==> src/rtl/fwd_hazard_scoreboard.sv <==
// Forwarding-select and load-use hazard unit: tracks in-flight writers EX..WB and
// resolves each ID source operand against them, one resolver instance per operand.

module fwd_operand_resolve #(
    parameter int REG_AW   = 5,
    parameter int ZERO_REG = 31,
    parameter int DEPTH    = 3,
    parameter int SEL_W    = $clog2(DEPTH)
) (
    input  logic                              check,
    input  logic [REG_AW-1:0]                 src,
    input  logic [DEPTH-1:0]                  vld_pipe,
    input  logic [DEPTH-1:0]                  rw_pipe,
    input  logic [DEPTH-1:0]                  lat_pipe,
    input  logic [DEPTH-1:0][REG_AW-1:0]      rd_pipe,
    output logic [SEL_W-1:0]                  sel,
    output logic                              stall_req
);
    logic hit;

    // Youngest producer wins; WB (DEPTH-1) is excluded since the regfile writes through.
    always_comb begin
        sel       = '0;
        stall_req = 1'b0;
        hit       = 1'b0;
        for (int k = 0; k < DEPTH - 1; k++) begin
            if (!hit && check && vld_pipe[k] && rw_pipe[k] &&
                rd_pipe[k] == src && src != REG_AW'(ZERO_REG)) begin
                hit = 1'b1;
                if (k < int'(lat_pipe[k])) stall_req = 1'b1;
                else                       sel       = SEL_W'(k + 1);
            end
        end
    end
endmodule

module fwd_hazard_scoreboard #(
    parameter int REG_AW   = 5,
    parameter int ZERO_REG = 31,
    parameter int NUM_SRC  = 3,
    parameter int DEPTH    = 3,
    parameter int SEL_W    = $clog2(DEPTH)
) (
    input  logic                        clk,
    input  logic                        reset,
    input  logic                        hold_ext,
    input  logic                        flush,
    input  logic                        id_valid,
    input  logic [REG_AW-1:0]           id_rd,
    input  logic                        id_regwrite,
    input  logic                        id_is_load,
    input  logic [NUM_SRC*REG_AW-1:0]   id_src,
    input  logic [NUM_SRC-1:0]          id_src_used,
    output logic [NUM_SRC*SEL_W-1:0]    fwd_sel,
    output logic                        hazard_stall,
    output logic [15:0]                 stall_count
);
    logic [DEPTH-1:0]               vld_pipe;
    logic [DEPTH-1:0]               rw_pipe;
    logic [DEPTH-1:0]               lat_pipe;
    logic [DEPTH-1:0][REG_AW-1:0]   rd_pipe;
    logic [NUM_SRC-1:0][SEL_W-1:0]  sel_c;
    logic [NUM_SRC-1:0][SEL_W-1:0]  fwd_sel_q;
    logic [NUM_SRC-1:0]             stall_req;
    logic [15:0]                    cnt_q;
    logic                           id_live;

    assign id_live = id_valid & ~flush;

    for (genvar i = 0; i < NUM_SRC; i++) begin : g_op
        fwd_operand_resolve #(
            .REG_AW(REG_AW), .ZERO_REG(ZERO_REG), .DEPTH(DEPTH), .SEL_W(SEL_W)
        ) u_op (
            .check     (id_live & id_src_used[i]),
            .src       (id_src[i*REG_AW +: REG_AW]),
            .vld_pipe  (vld_pipe),
            .rw_pipe   (rw_pipe),
            .lat_pipe  (lat_pipe),
            .rd_pipe   (rd_pipe),
            .sel       (sel_c[i]),
            .stall_req (stall_req[i])
        );
    end

    assign hazard_stall = (|stall_req) & ~flush & ~hold_ext;
    assign fwd_sel      = fwd_sel_q;
    assign stall_count  = cnt_q;

    // Stage 0 is the LSB entry; a stall or flush shifts in an invalid bubble.
    always_ff @(posedge clk) begin
        if (reset) begin
            vld_pipe  <= '0;
            rw_pipe   <= '0;
            lat_pipe  <= '0;
            rd_pipe   <= '0;
            fwd_sel_q <= '0;
            cnt_q     <= '0;
        end else if (!hold_ext) begin
            vld_pipe  <= {vld_pipe[DEPTH-2:0], id_live & ~hazard_stall};
            rw_pipe   <= {rw_pipe[DEPTH-2:0],  id_regwrite};
            lat_pipe  <= {lat_pipe[DEPTH-2:0], id_is_load};
            rd_pipe   <= {rd_pipe[DEPTH-2:0],  id_rd};
            fwd_sel_q <= (hazard_stall || !id_live) ? '0 : sel_c;
            if (hazard_stall && cnt_q != 16'hFFFF) cnt_q <= cnt_q + 16'd1;
        end
    end
endmodule

==> config.mk <==
export PLATFORM = ihp-sg13g2
export DESIGN_NAME = fwd_hazard_scoreboard
export DESIGN_NICKNAME = d
export VERILOG_FILES = /design/src/rtl/fwd_hazard_scoreboard.sv
export SDC_FILE = /design/constraint.sdc
export NUM_CORES = 1
export LEC_CHECK = 0
export BUFFER_PORTS_ARGS = -buffer_cell sg13g2_buf_2
export CORE_MARGIN = 20
export CORE_UTILIZATION = 45
export CTS_CLUSTER_DIAMETER = 100
export DETAILED_ROUTE_END_ITERATION = 12
export GPL_TIMING_DRIVEN = 0
export PLACE_DENSITY_LB_ADDON = 0.15
export SYNTH_ARGS = -nofsm -noshare
export SYNTH_HDL_FRONTEND = slang
export SYNTH_SLANG_ARGS = --single-unit
==> constraint.sdc <==
create_clock -name clk -period 1.5 [get_ports clk]
set_input_delay 0.225 -clock clk [delete_from_list [all_inputs] [get_ports clk]]
set_output_delay 0.225 -clock clk [all_outputs]
set_load 0.05 [all_outputs]
=== Yosys cells after proc, flatten, opt, wreduce, memory -nomap -nowiden ===
Index checks and enable logic that the tools add are counted.

* Bits in registers: 37
* Output and inout bits: 23
* Word-level logic and storage cells: 81

* Add/subtract/negate cells: 1
* Order comparisons: 1
* Equality and inequality tests: 10
* Muxes and demuxes: 15
* Bitwise gates (word level): 10
* Reduce and logical (&&, ||, !) cells: 35

{| class="wikitable"
|+ Operator list
! cell !! number
|-
| == test 5 bit || 6
|-
| logical AND 1 bit || 28
|-
| adder 16 x 1 -> 16 bit (second input constant) || 1
|-
| != test 16 bit (second input constant) || 1
|-
| != test 5 bit (second input constant) || 3
|-
| two-way mux 2 bit || 5
|-
| two-way mux 1 bit || 9
|-
| AND 1 bit || 7
|-
| two-way mux 6 bit || 1
|-
| logical NOT 1 bit || 4
|-
| NOT 1 bit || 3
|-
| OR reduction 3 bit || 1
|-
| AND reduction 2 bit || 1
|-
| logical OR 1 bit || 1
|-
| less-than comparator 1 bit (first input constant) || 1
|}

=== Depth between registers and ports, before layout ===
Gate-level depths: netlist of run 1.

* Depth in word-level cells: 16
* Gate-level depth with buffers: 7
* Depth with buffers taken out: 6

=== Cells and area by module ===
Synthesis of run 1 repeated with hierarchy kept, for this count alone.

* Cell total of the unflattened synthesis: 298
* Area total of the unflattened synthesis: 4,782.5 µm²

{| class="wikitable"
|+ By module, submodules not included
! module !! times used !! cells an instance !! area an instance (µm²) !! sequential area each (µm²)
|-
| fwd_hazard_scoreboard || 1 || 235 || 3,982.4 || 2,253.5
|-
| fwd_operand_resolve || 3 || 21 || 266.7 || 0.0
|}

=== Least setup slack after synthesis of run 1 ===
No wires, ideal clock.

* Path type: flip-flop to flip-flop
* Start point: register cnt_q[1] (netlist: stall_count[1])
* End point: register cnt_q[12] (netlist: stall_count[12])
* Data arrival time: 1.224 ns
* Path slack: 0.149 ns
* Stages on the path, launching flop included: 7
* Buffers on the path: 0
* Clock period less this slack: 1.351 ns
* Cells stage by stage: dfrbpq_1 > nand4_1 > nor3_2 > and2_2 > nand3_1 > or4_1 > a21oi_1

* Word-level cells in the longest chain between the ends: 3

{| class="wikitable"
|+ RTL lines
! element !! RTL line !! RTL
|-
| from (decl) || 65 || <nowiki>logic [15:0] cnt_q;</nowiki>
|-
| from (signal assigned) || 104 || <nowiki>if (hazard_stall && cnt_q != 16'hFFFF) cnt_q <= cnt_q + 16'd1;</nowiki>
|-
| branches (longest 3 deep; another with adder 16 x 1 -> 16 bit) || n/a ||
|}

Parallel ways; which one is timed is not known.
A chain may end at the register's enable or synchronous reset.

=== Worst setup path in the final report of run 1 ===
* Start point: register rd_pipe[4] (netlist name)
* End point: register fwd_sel_q, in the netlist fwd_sel[0]

* Word-level cells in the longest chain between the ends: 12

{| class="wikitable"
|+ RTL lines
! element !! RTL line !! RTL
|-
| from (decl) || 61 || <nowiki>logic [DEPTH-1:0][REG_AW-1:0] rd_pipe;</nowiki>
|-
| from (signal assigned) || 102 || <nowiki>rd_pipe <= {rd_pipe[DEPTH-2:0], id_rd};</nowiki>
|-
| == test 5 bit || 28 || <nowiki>rd_pipe[k] == src && src != REG_AW'(ZERO_REG)) begin</nowiki>
|-
| logical AND 1 bit || 27 || <nowiki>if (!hit && check && vld_pipe[k] && rw_pipe[k] &&</nowiki>
|-
| logical AND 1 bit || 28 ||
|-
| two-way mux 1 bit || 27 ||
|-
| logical NOT 1 bit || 27 ||
|-
| logical AND 1 bit (4 in a row) || 27 ||
|-
| logical AND 1 bit || 28 ||
|-
| two-way mux 2 bit || 27 ||
|-
| two-way mux 6 bit * || 103 || <nowiki>fwd_sel_q <= (hazard_stall || !id_live) ? '0 : sel_c;</nowiki>
|-
| to (signal assigned) || 103 ||
|-
| to (decl) || 63 || <nowiki>logic [NUM_SRC-1:0][SEL_W-1:0] fwd_sel_q;</nowiki>
|}

Mark *: on every way between the ends. The rest lies on a longest branch, timed or not.

==> metrics.yaml, run 1 <==
r2r_end: "fwd_sel[0]$_SDFFE_PP0N_"
clk_path_buf_depth: 2
cts_buffers: 9
violations: "negative setup slack"
grt_usage_pct: 7.21
drv_slew: 0
holdPathStages: 3
clkPwrFrac_pct: 23.2
drt_iter0_drc: 117
hold_ws_ps: 170
power_switching_w: 0.000339
finalPower_w: 0.00200
crit_arrival_ps: 1770
grt_pass1_wl_microns: 14500
pwr-share-seq_pct: 68.4
antenna_found_initial: 0
wl_metal4_microns: 215
fin_crit_ps: 1670
die_w_microns: 136
whs_endpoint: "rd_pipe[0]$_SDFFE_PP0N_"
grt_pass1_vias: 2302
dpl.hpwl_microns: 7100
viasPerCell: 5.61
wl_metal3_microns: 4360
outcome: "complete, but fails checks"
wl_metal2_microns: 4970
setup_violations: 2
power.internal_w: 0.00166
drv_fanout: 0
path_class: "reg2reg"
grt.overflow.total: 0
path_max_fanout: 4
die_y_microns: 136
required_ps: 1610
grt_busiest_layer: "Metal2"
grt_start_max_net_pins: 9
place.gp.congestion: 0.489
grt_use_metal3_pct: 12.2
switching_share_pct: 17.0
yosysWarnings: 1
dp_slack_ps: -289
ioPinCount: 53
drc: 0
die_area_sq_um: 18500
drive_gt1_share_pct: 23.0
ys_seq_elements: 37
ir_worst_vdd_v: 0.00366
use_metal2_pct: 17.0
skew_ps: 8.26
routed_wirelength_microns: 9540
grt_setup_unrepaired: "yes"
final_area_sq_um: 5470
startpoint_type: "register"
max_slew_margin_pct: 88.9
p_per_area_nw_per_um2: 365
ant_nets: 0
leakage_nw: 229
area_delta_synth_final_pct: 31.5
yosysSeqAreaShare_pct: 43.5
antenna_cells: 0
clkTransAtPathRegs_ps: 50
start_util_pct: 47.8
cap_violations: 0
cts_tree: "done"
wl_per_cell_microns: 23.6
ff2ff_setup_slack_ps: -170
holdBufCountCts: 0
hp-start: "id_rd[0]"
vias: 2267
cp-end-kind: "register"
clock-root-buffer: "buf_4"
cts.htree.levels: 3
coreArea_sq_um: 8710
first_pass_iters: 4
timing.final.ws_setup_ps: -167
port-buffer-count: 52
clk_latency_ps: 230
rr_worst_depth: 16
nNetsFinal: 433
fill_cells: 470
reg2reg_from: "rd_pipe[4]$_SDFFE_PP0N_"
combinationalPowerShare_pct: 8.4
post_dp_cell_area_sq_um: 4980
grt_use_metal4_pct: 0.232
postSynthAreaPerCell_sq_um: 16.1
synth_area_sq_um: 4160
rows: 24
cts.sinks: 37
min_period_over_period_pct: 111
min_path_type: "in2reg"
fmax_mhz: 600
worstMarginPinSlew_ps: 279
hold_viol_final: 0
tap-cell-count: 0
ys_types: 36
synthCells: 259
-- power by group through the flow --
stage | clock network, W | registers (W) | logic [W]
floorplan | 0 | 0.00138 | 0.0000861
global placement | 0 | 0.00138 | 0.000135
detailed placement | 0 | 0.00138 | 0.000144
CTS | 0.000472 | 0.00137 | 0.000154
global route | 0.000510 | 0.00136 | 0.000185
finish | 0.000463 | 0.00136 | 0.000168
-- metrics by stage --
stage               TNS, ps  instances  utilization (%)
floorplan                 0        295                -
global placement      -82.0        347             56.2
detailed placement    -1550        359             57.2
CTS                    -218        392             61.4
global route          -1090        404             62.8
finish                 -275        404             62.8
-- how the worst max path moves through the flow --
stage | from | endpoint | slack, ps | cells past startpoint
finish | rd_pipe[4]$_SDFFE_PP0N_ | fwd_sel[0]$_SDFFE_PP0N_ | -170 | 16
detailed placement | id_src[4] | hazard_stall | -290 | 9
global route | rd_pipe[4]$_SDFFE_PP0N_ | fwd_sel[0]$_SDFFE_PP0N_ | -250 | 16
CTS | rd_pipe[4]$_SDFFE_PP0N_ | hazard_stall | -110 | 8
global placement | id_src[13] | hazard_stall | -80 | 8
floorplan | stall_count[1]$_SDFFE_PP0P_ | stall_count[12]$_SDFFE_PP0P_ | 150 | 6
-- cell families (layout without fill, tap and decap cells) --
group	Yosys count	count (layout)	synth area share, %
flops	37	37	43.5
simple gates	121	121	29.7
buf+inv	19	128	3.75
compound gates	48	48	11.0
other cells	1	37	0.174
mux	3	3	1.31
xor+xnor	30	30	10.5
-- area by class of cell --
| type | instances | area (sq um) | area share, % |
|---|---|---|---|
| Multi-Input combinational cell | 202 | 2210 | 40.4 |
| Sequential cell | 37 | 1820 | 33.3 |
| Timing Repair Buffer | 98 | 871 | 15.9 |
| Tie cell | 37 | 269 | 4.91 |
| Clock buffer | 9 | 131 | 2.39 |
| Buffer | 12 | 123 | 2.25 |
| Inverter | 6 | 32.7 | 0.597 |
| Clock inverter | 3 | 16.3 | 0.298 |
-- state kept, by name, summed over array words and instances, names as in the netlist --
signal / count
stall_count: 16
rd_pipe: 10
fwd_sel: 6
rw_pipe: 2
vld_pipe: 2
lat_pipe: 1
-- layer usage --
metal,up-vias,part of all wire (%)
Metal5,-,0
Metal4,0,2.3
Metal3,49,46
Metal2,1015,52
Metal1,1203,-
-- cells in the final DEF, fill, tap and decap left out, types with 14 or more instances in the layout --
cell       n
buf_2     59
buf_1     45
tiehi     37
dfrbpq_1  32
a21oi_1   27
nand2_1   23
xnor2_1   18
nand2b_1  16
nand4_1   14
o21ai_1   14
-- Yosys cell counts (all sizes together) --
| cell type | n | area, sq um |
|---|---|---|
| dfrbpq | 37 | 1810 |
| a21oi | 28 | 259 |
| nand2 | 23 | 167 |
| xnor2 | 18 | 261 |
| nand2b | 16 | 145 |
| nand4 | 14 | 152 |
| nor3 | 14 | 163 |
| o21ai | 14 | 127 |
| buf | 13 | 123 |
| xor2 | 12 | 174 |
| nor2 | 9 | 68.9 |
| nand3 | 8 | 72.6 |
| or3 | 8 | 103 |
| and4 | 7 | 103 |
| inv | 6 | 32.7 |
| nand3b | 5 | 63.5 |
| nor2b | 5 | 45.4 |
| and2 | 4 | 38.1 |
| or4 | 4 | 58.1 |
| a22oi | 3 | 32.5 |
| mux2 | 3 | 54.4 |
| nor4 | 3 | 43.5 |
| a21o | 2 | 25.4 |
| a221oi | 1 | 14.5 |
| and3 | 1 | 12.7 |
| tiehi | 1 | 7.26 |
-- timing repair --
action,in CTS,in global routing
pin swaps,8,14
setup endpoints to repair,14,14
setup buffers,22,15
gates resized for setup,12,15
-- worst max-delay path: stages (launching register included) --
cell and delay (ps):
dfrbpq_2 220, xnor2_1 100, nand4_1 170, buf_2 130, buf_1 70, buf_1 70, buf_2 80, buf_1 60
buf_1 70, buf_1 70, buf_1 70, buf_1 60, buf_1 70, buf_2 80, nor3_2 90, a22oi_1 90
nor2_1 70
Power figures use the tool's default switching activity.
==> run 2: changes to the inputs <==
BUFFER_PORTS_ARGS = not set   (was -buffer_cell sg13g2_buf_2)
CELL_PAD_IN_SITES_DETAIL_PLACEMENT = 2   (was not set)
CELL_PAD_IN_SITES_GLOBAL_PLACEMENT = 2   (was not set)
CORE_UTILIZATION = 41   (was 45)
DONT_BUFFER_PORTS = 1   (was not set)
==> metrics.yaml, run 2 (synthesis gave the netlist of run 1 again) <==
wl_metal4_microns: 176  # -18%
ir_worst_vdd_v: 0.00351  # -4.1%
final_cell_mix: "buf_1, tiehi, a21oi_1"
layout_commonest_cell: "buf_1"
clk_latency_ps: 230  # about the same
dp_cells: 307  # -14%
multi_input_area_sq_um: 2200  # -0.49%
holdPathStages: 2  # -1
finalPower_w: 0.00197  # -1.2%
drv_fanout: 0  # unchanged
vias: 2137  # -5.7%
routed_wirelength_microns: 11000  # +15%
worstMarginPinSlew_ps: 341  # +62.4 ps
fin_crit_ps: 1670  # -1.64 ps
die_w_microns: 141  # +3.4%
required_ps: 1270  # -340 ps
cts_buffers: 9  # unchanged
wl_per_cell_microns: 31.4  # +33%
ant_nets: 0  # unchanged
drt_iter0_drc: 99  # -15%
final_cells: 350  # -13%
grt.overflow.total: 0  # unchanged
top_layer: "Metal4"
p_per_area_nw_per_um2: 397  # +8.8%
place.gp.congestion: 0.510  # +4.2%
leakage_nw: 294  # +29%
ioPinCount: 53  # unchanged
seq_area_sq_um: 1840  # +1.2%
cts_tree: "done"
clock-root-buffer: "buf_4"
die_y_microns: 141  # +3.4%
postLayoutCoreUtil_pct: 52.4  # -10 points
path_class: "reg2out"
wl_metal3_microns: 5030  # +15%
grt_pass1_vias: 2288  # -0.61%
cp-end-kind: "primary output"
grt_start_max_net_pins: 9  # unchanged
grt_usage_pct: 7.63  # +0.42 points
drive_gt1_share_pct: 14.9  # -8.2 points
grt_setup_unrepaired: "yes"
cts.htree.levels: 3  # unchanged
outcome: "complete, but fails checks"
min_period_over_period_pct: 111  # about the same
dp_slack_ps: -283  # +5.58 ps
grt_pass1_wl_microns: 16600  # +14%
violations: "negative setup slack"
port-buffer-count: 0  # -100%
antenna_cells: 0  # unchanged
skew_ps: 11.7  # +3.48 ps
fill_cells: 619  # +32%
timing.final.ws_setup_ps: -165  # +1.64 ps
max_slew_margin_pct: 86.4  # -2.5 points
wl_metal2_microns: 5780  # +16%
nNetsFinal: 379  # -12%
die_area_sq_um: 19800  # +6.8%
largest_register_ffs: 16  # unchanged
min_path_type: "in2reg"
dpl.hpwl_microns: 8000  # +13%
antenna_found_initial: 0  # unchanged
path_max_fanout: 5  # +1
clk_path_buf_depth: 2  # unchanged
coreArea_sq_um: 9480  # +8.9%
area_delta_synth_final_pct: 19.4
drv_slew: 0  # unchanged
startpoint_type: "register"
fmax_mhz: 600  # about the same
cap_violations: 0  # unchanged
cts.sinks: 37  # unchanged
first_pass_iters: 4  # unchanged
rows: 25  # +4.2%
crit_arrival_ps: 1440  # -330 ps
drc: 0  # unchanged
tap-cell-count: 0  # unchanged
setup_violations: 11  # +9
viasPerCell: 6.11  # +8.8%
start_util_pct: 43.9  # -3.9 points
clkTransAtPathRegs_ps: 40  # about the same
hold_viol_final: 0  # unchanged
holdBufCountCts: 0  # unchanged
rr_worst_depth: 15  # -1
[run 2: report_power, final]
part           switching [W]  internal, W
sequential         0.0000137      0.00135
combinational      0.0000768    0.0000629
clock               0.000238     0.000226
total               0.000328      0.00164
[run 2: timing repair]
item / CTS / global route
pin swaps: 10 / 13
gates resized for setup: 23 / 8
setup buffers: 26 / 11
endpoints found under the setup margin: 18 / 19
[run 2: path summary, 6_finish.rpt]
path	from	end	slack, ps
worst max-delay path	rd_pipe[4]$_SDFFE_PP0N_	hazard_stall	-170
worst min-delay path	id_rd[2]	rd_pipe[2]$_SDFFE_PP0N_	120
worst min register to register	rw_pipe[1]$_SDFFE_PP0N_	rw_pipe[1]$_SDFFE_PP0N_	320
worst max register to register	rd_pipe[3]$_SDFFE_PP0N_	fwd_sel[0]$_SDFFE_PP0N_	-90
[run 2: through the flow]
stage | area (sq um) | setup TNS, ps | hold slack (ps)
detailed placement | 4510 | -2900 | 313
global placement | 4420 | -512 | 291
finish | 4970 | -364 | 117
CTS | 4930 | -293 | 108
floorplan | 4420 | 0 | 279
global route | 4970 | -1980 | 94.1
[run 2: layout make-up]
cell class | instances | share of cell area [%]
sequential | 37 | 37.1
clock buffer | 9 | 2.63
inverter | 6 | 0.657
timing repair buffer | 43 | 6.98
buffer | 13 | 2.67
clock inverter | 3 | 0.329
multi-input combinational | 202 | 44.2
tie | 37 | 5.41
[run 2: critical path: stages, from the launching register on]
cell      delay [ps]
dfrbpq_2         220
buf_1             90
xnor2_1          100
nand4_1          180
nor3_2           170
nor3_2            90
buf_8             90
nor2_2           270
[run 2: metal layers]
metal,GRT usage (%),up-vias
Metal1,-,1093
Metal2,18.9,1016
Metal3,12.4,28
Metal4,0,0
Metal5,0,-
==> run 3: changes to the inputs <==
ABC_AREA = 1   (was not set)
CORE_UTILIZATION = 38   (was 41)
==> metrics.yaml, run 3 <==
grt_start_max_net_pins: 9  # unchanged
outcome: "complete, but fails checks"
startpoint_type: "register"
setup_violations: 17  # +6
final_cell_mix: "inv_1, nand2_1, tiehi"
ys.flop_type: "dfrbpq_1"
cp-end-kind: "register"
crit_arrival_ps: 1960  # +520 ps
fin_crit_ps: 1850  # +187 ps
critical_path_depth: 15  # +8
fmax_mhz: 540  # -10%
worstMarginPinSlew_ps: 322  # -19.5 ps
cap_violations: 0  # unchanged
yosysTopAreaCell: "dfrbpq_1"
largest_register_ffs: 16  # unchanged
grt_usage_pct: 7.45  # -0.18 points
final_cells: 389  # +11%
clk_latency_ps: 230  # about the same
die_area_sq_um: 21000  # +5.9%
ff2ff_setup_slack_ps: -350  # -260 ps
crit_slowest_cell: "dfrbpq_2"
vias: 2230  # +4.4%
crit_buf_inv: 5  # +3
cts.sinks: 37  # unchanged
port-buffer-count: 0  # unchanged
top_layer: "Metal4"
whs_endpoint: "fwd_sel[4]$_SDFFE_PP0N_"
synthCells: 308  # +19%
max_slew_margin_pct: 87.2  # +0.78 points
wl_metal3_microns: 4940  # -1.8%
dpl.hpwl_microns: 8500  # +6.3%
crit_path_max_incr_delay_ps: 290  # +20 ps
die_y_microns: 145  # +2.9%
p_per_area_nw_per_um2: 392  # -1.2%
hp-start: "reset"
wl_metal2_microns: 6340  # +9.6%
crit_family: "simple AND/OR/NAND/NOR gates"
drt_iter0_drc: 151  # +53%
synth_area_leaders: "dfrbpq_1, nand2_1, a21oi_1"
path_cells: "nand2_2 -> nor3_2 -> nand4_1 -> buf_2 -> nor3_2 -> nand3_1 -> buf_1 -> nor3_2 -> nand3_1 -> buf_8 -> buf_16 -> buf_16 -> nand3_1 -> nand2_1 -> nor2b_1"
drc: 0  # unchanged
routed_wirelength_microns: 11400  # +3.6%
clock-root-buffer: "buf_4"
dp_cells: 353  # +15%
viasPerCell: 5.73  # -6.1%
nNetsFinal: 418  # +10%
min_path_type: "in2reg"
ir_worst_vdd_v: 0.00389  # +11%
yosysSeqAreaShare_pct: 43.4  # -0.15 points
finalPower_w: 0.00201  # +1.7%
timing.final.ws_setup_ps: -353  # -187 ps
ys_types: 30  # -17%
drv_slew: 0  # unchanged
drive_gt1_share_pct: 16.5  # +1.6 points
synth_commonest_cells: "nand2_1, a21oi_1, inv_1, dfrbpq_1, nor2_1"
reg2reg_from: "stall_count[0]$_SDFFE_PP0P_"
die_w_microns: 145  # +2.9%
holdBufCountCts: 0  # unchanged
required_ps: 1610  # +340 ps
synth_top_cell_area_share_pct: 43.4  # -0.15 points
place.gp.congestion: 0.516  # +1.2%
yosysWarnings: 1  # unchanged
grt_pass1_vias: 2467  # +7.8%
fill_cells: 736  # +19%
area_delta_synth_final_pct: 22.5
rr_worst_depth: 15  # unchanged
postSynthAreaPerCell_sq_um: 13.6  # -16%
ant_nets: 0  # unchanged
holdPathStages: 1  # -1
path_class: "reg2reg"
min_period_over_period_pct: 124  # +12 points
clk_path_buf_depth: 2  # unchanged
cts_tree: "done"
start_util_pct: 39.1  # -4.8 points
grt.overflow.total: 0  # unchanged
yosysMostFrequentCell: "nand2_1"
antenna_found_initial: 0  # unchanged
first_pass_iters: 4  # unchanged
path_max_fanout: 6  # +1
antenna_cells: 0  # unchanged
violations: "negative setup slack"
ioPinCount: 53  # unchanged
coreArea_sq_um: 10700  # +13%
rows: 27  # +8.0%
synth_area_sq_um: 4180  # +0.35%
ys_seq_elements: 37  # unchanged
hold_viol_final: 0  # unchanged
clkTransAtPathRegs_ps: 40  # about the same
hold_ws_ps: 48.2  # -68.6 ps
tap-cell-count: 0  # unchanged
grt_pass1_wl_microns: 17300  # +4.6%
r2r_end: "stall_count[7]$_SDFFE_PP0P_"
leakage_nw: 356  # +21%
wl_metal4_microns: 104  # -41%
cts.htree.levels: 3  # unchanged
drv_fanout: 0  # unchanged
skew_ps: 7.05  # -4.69 ps
wl_per_cell_microns: 29.3  # -6.8%
grt_setup_unrepaired: "yes"
cts_buffers: 9  # unchanged
==> run 3: cell count changes after synthesis, sizes merged, moves of 6 or more <==
cell    change
inv        +37
nand2      +32
nand2b     -15
a21oi      +13
nor2       +13
nand3      +11
nand4       -9
or3         -8
and4        -6
o21ai       +6
xnor2       -6
==> run 3: area by class of cell <==
class                   count  area (sq um)  share of cell area, %
clock buffers               9           131                   2.55
flip-flops and latches     37          1830                   35.8
plain buffers              10           123                   2.41
multi-input cells         217          2130                   41.6
clock inverters             3          16.3                  0.319
inverters                  43           241                   4.72
repair buffers             33           376                   7.34
tie cells                  37           269                   5.25
==> run 3: how the worst max path moves through the flow <==
stage / slack (ps) / to / from
final: -350 / stall_count[7]$_SDFFE_PP0P_ / stall_count[0]$_SDFFE_PP0P_
after global routing: -510 / stall_count[7]$_SDFFE_PP0P_ / stall_count[0]$_SDFFE_PP0P_
after CTS: -370 / stall_count[4]$_SDFFE_PP0P_ / stall_count[1]$_SDFFE_PP0P_
after detailed placement: -520 / stall_count[9]$_SDFFE_PP0P_ / stall_count[0]$_SDFFE_PP0P_
after global placement: -320 / stall_count[8]$_SDFFE_PP0P_ / stall_count[0]$_SDFFE_PP0P_
after floorplan: -40 / stall_count[9]$_SDFFE_PP0P_ / stall_count[0]$_SDFFE_PP0P_
==> run 3: worst register-to-register path, delay by kind of cell, from the launching register on <==
kind / cells / stage delay (ps)
buf+inv: 5 / 500
simple gates: 10 / 950
flops: 1 / 290
==> run 3: repair_timing <==
item,in CTS,in global routing
gates resized for setup,33,10
pin swaps,8,6
endpoints found under the setup margin,19,20
setup buffers,20,7
==> run 3: kinds of logic after synthesis <==
group	count (synthesis)	share of synthesized area, %
flops	37	43.4
simple gates	131	26.7
other cells	1	0.174
compound gates	66	14.7
xor+xnor	20	6.95
buf+inv	53	8.08
==> run 3: power breakdown <==
group	internal [W]	switching [W]
clock network	0.000226	0.000250
registers	0.00136	0.0000216
logic	0.0000546	0.0000905
==> run 3: metal layers <==
metal / up-vias / GRT usage [%]
Metal5: - / 0
Metal4: 0 / 0
Metal3: 19 / 11.6
Metal2: 1047 / 19.1
Metal1: 1164 / -
==> run 3: metrics by stage <==
step | setup slack (ps) | utilization [%] | setup TNS [ps] | area [sq um]
floorplan | -41.8 | - | -177 | 4450
global placement | -317 | 41.6 | -4620 | 4450
detailed placement | -523 | 42.2 | -6360 | 4510
CTS | -371 | 47.1 | -5180 | 5030
global route | -511 | 47.9 | -7650 | 5120
finish | -353 | 47.9 | -4940 | 5120
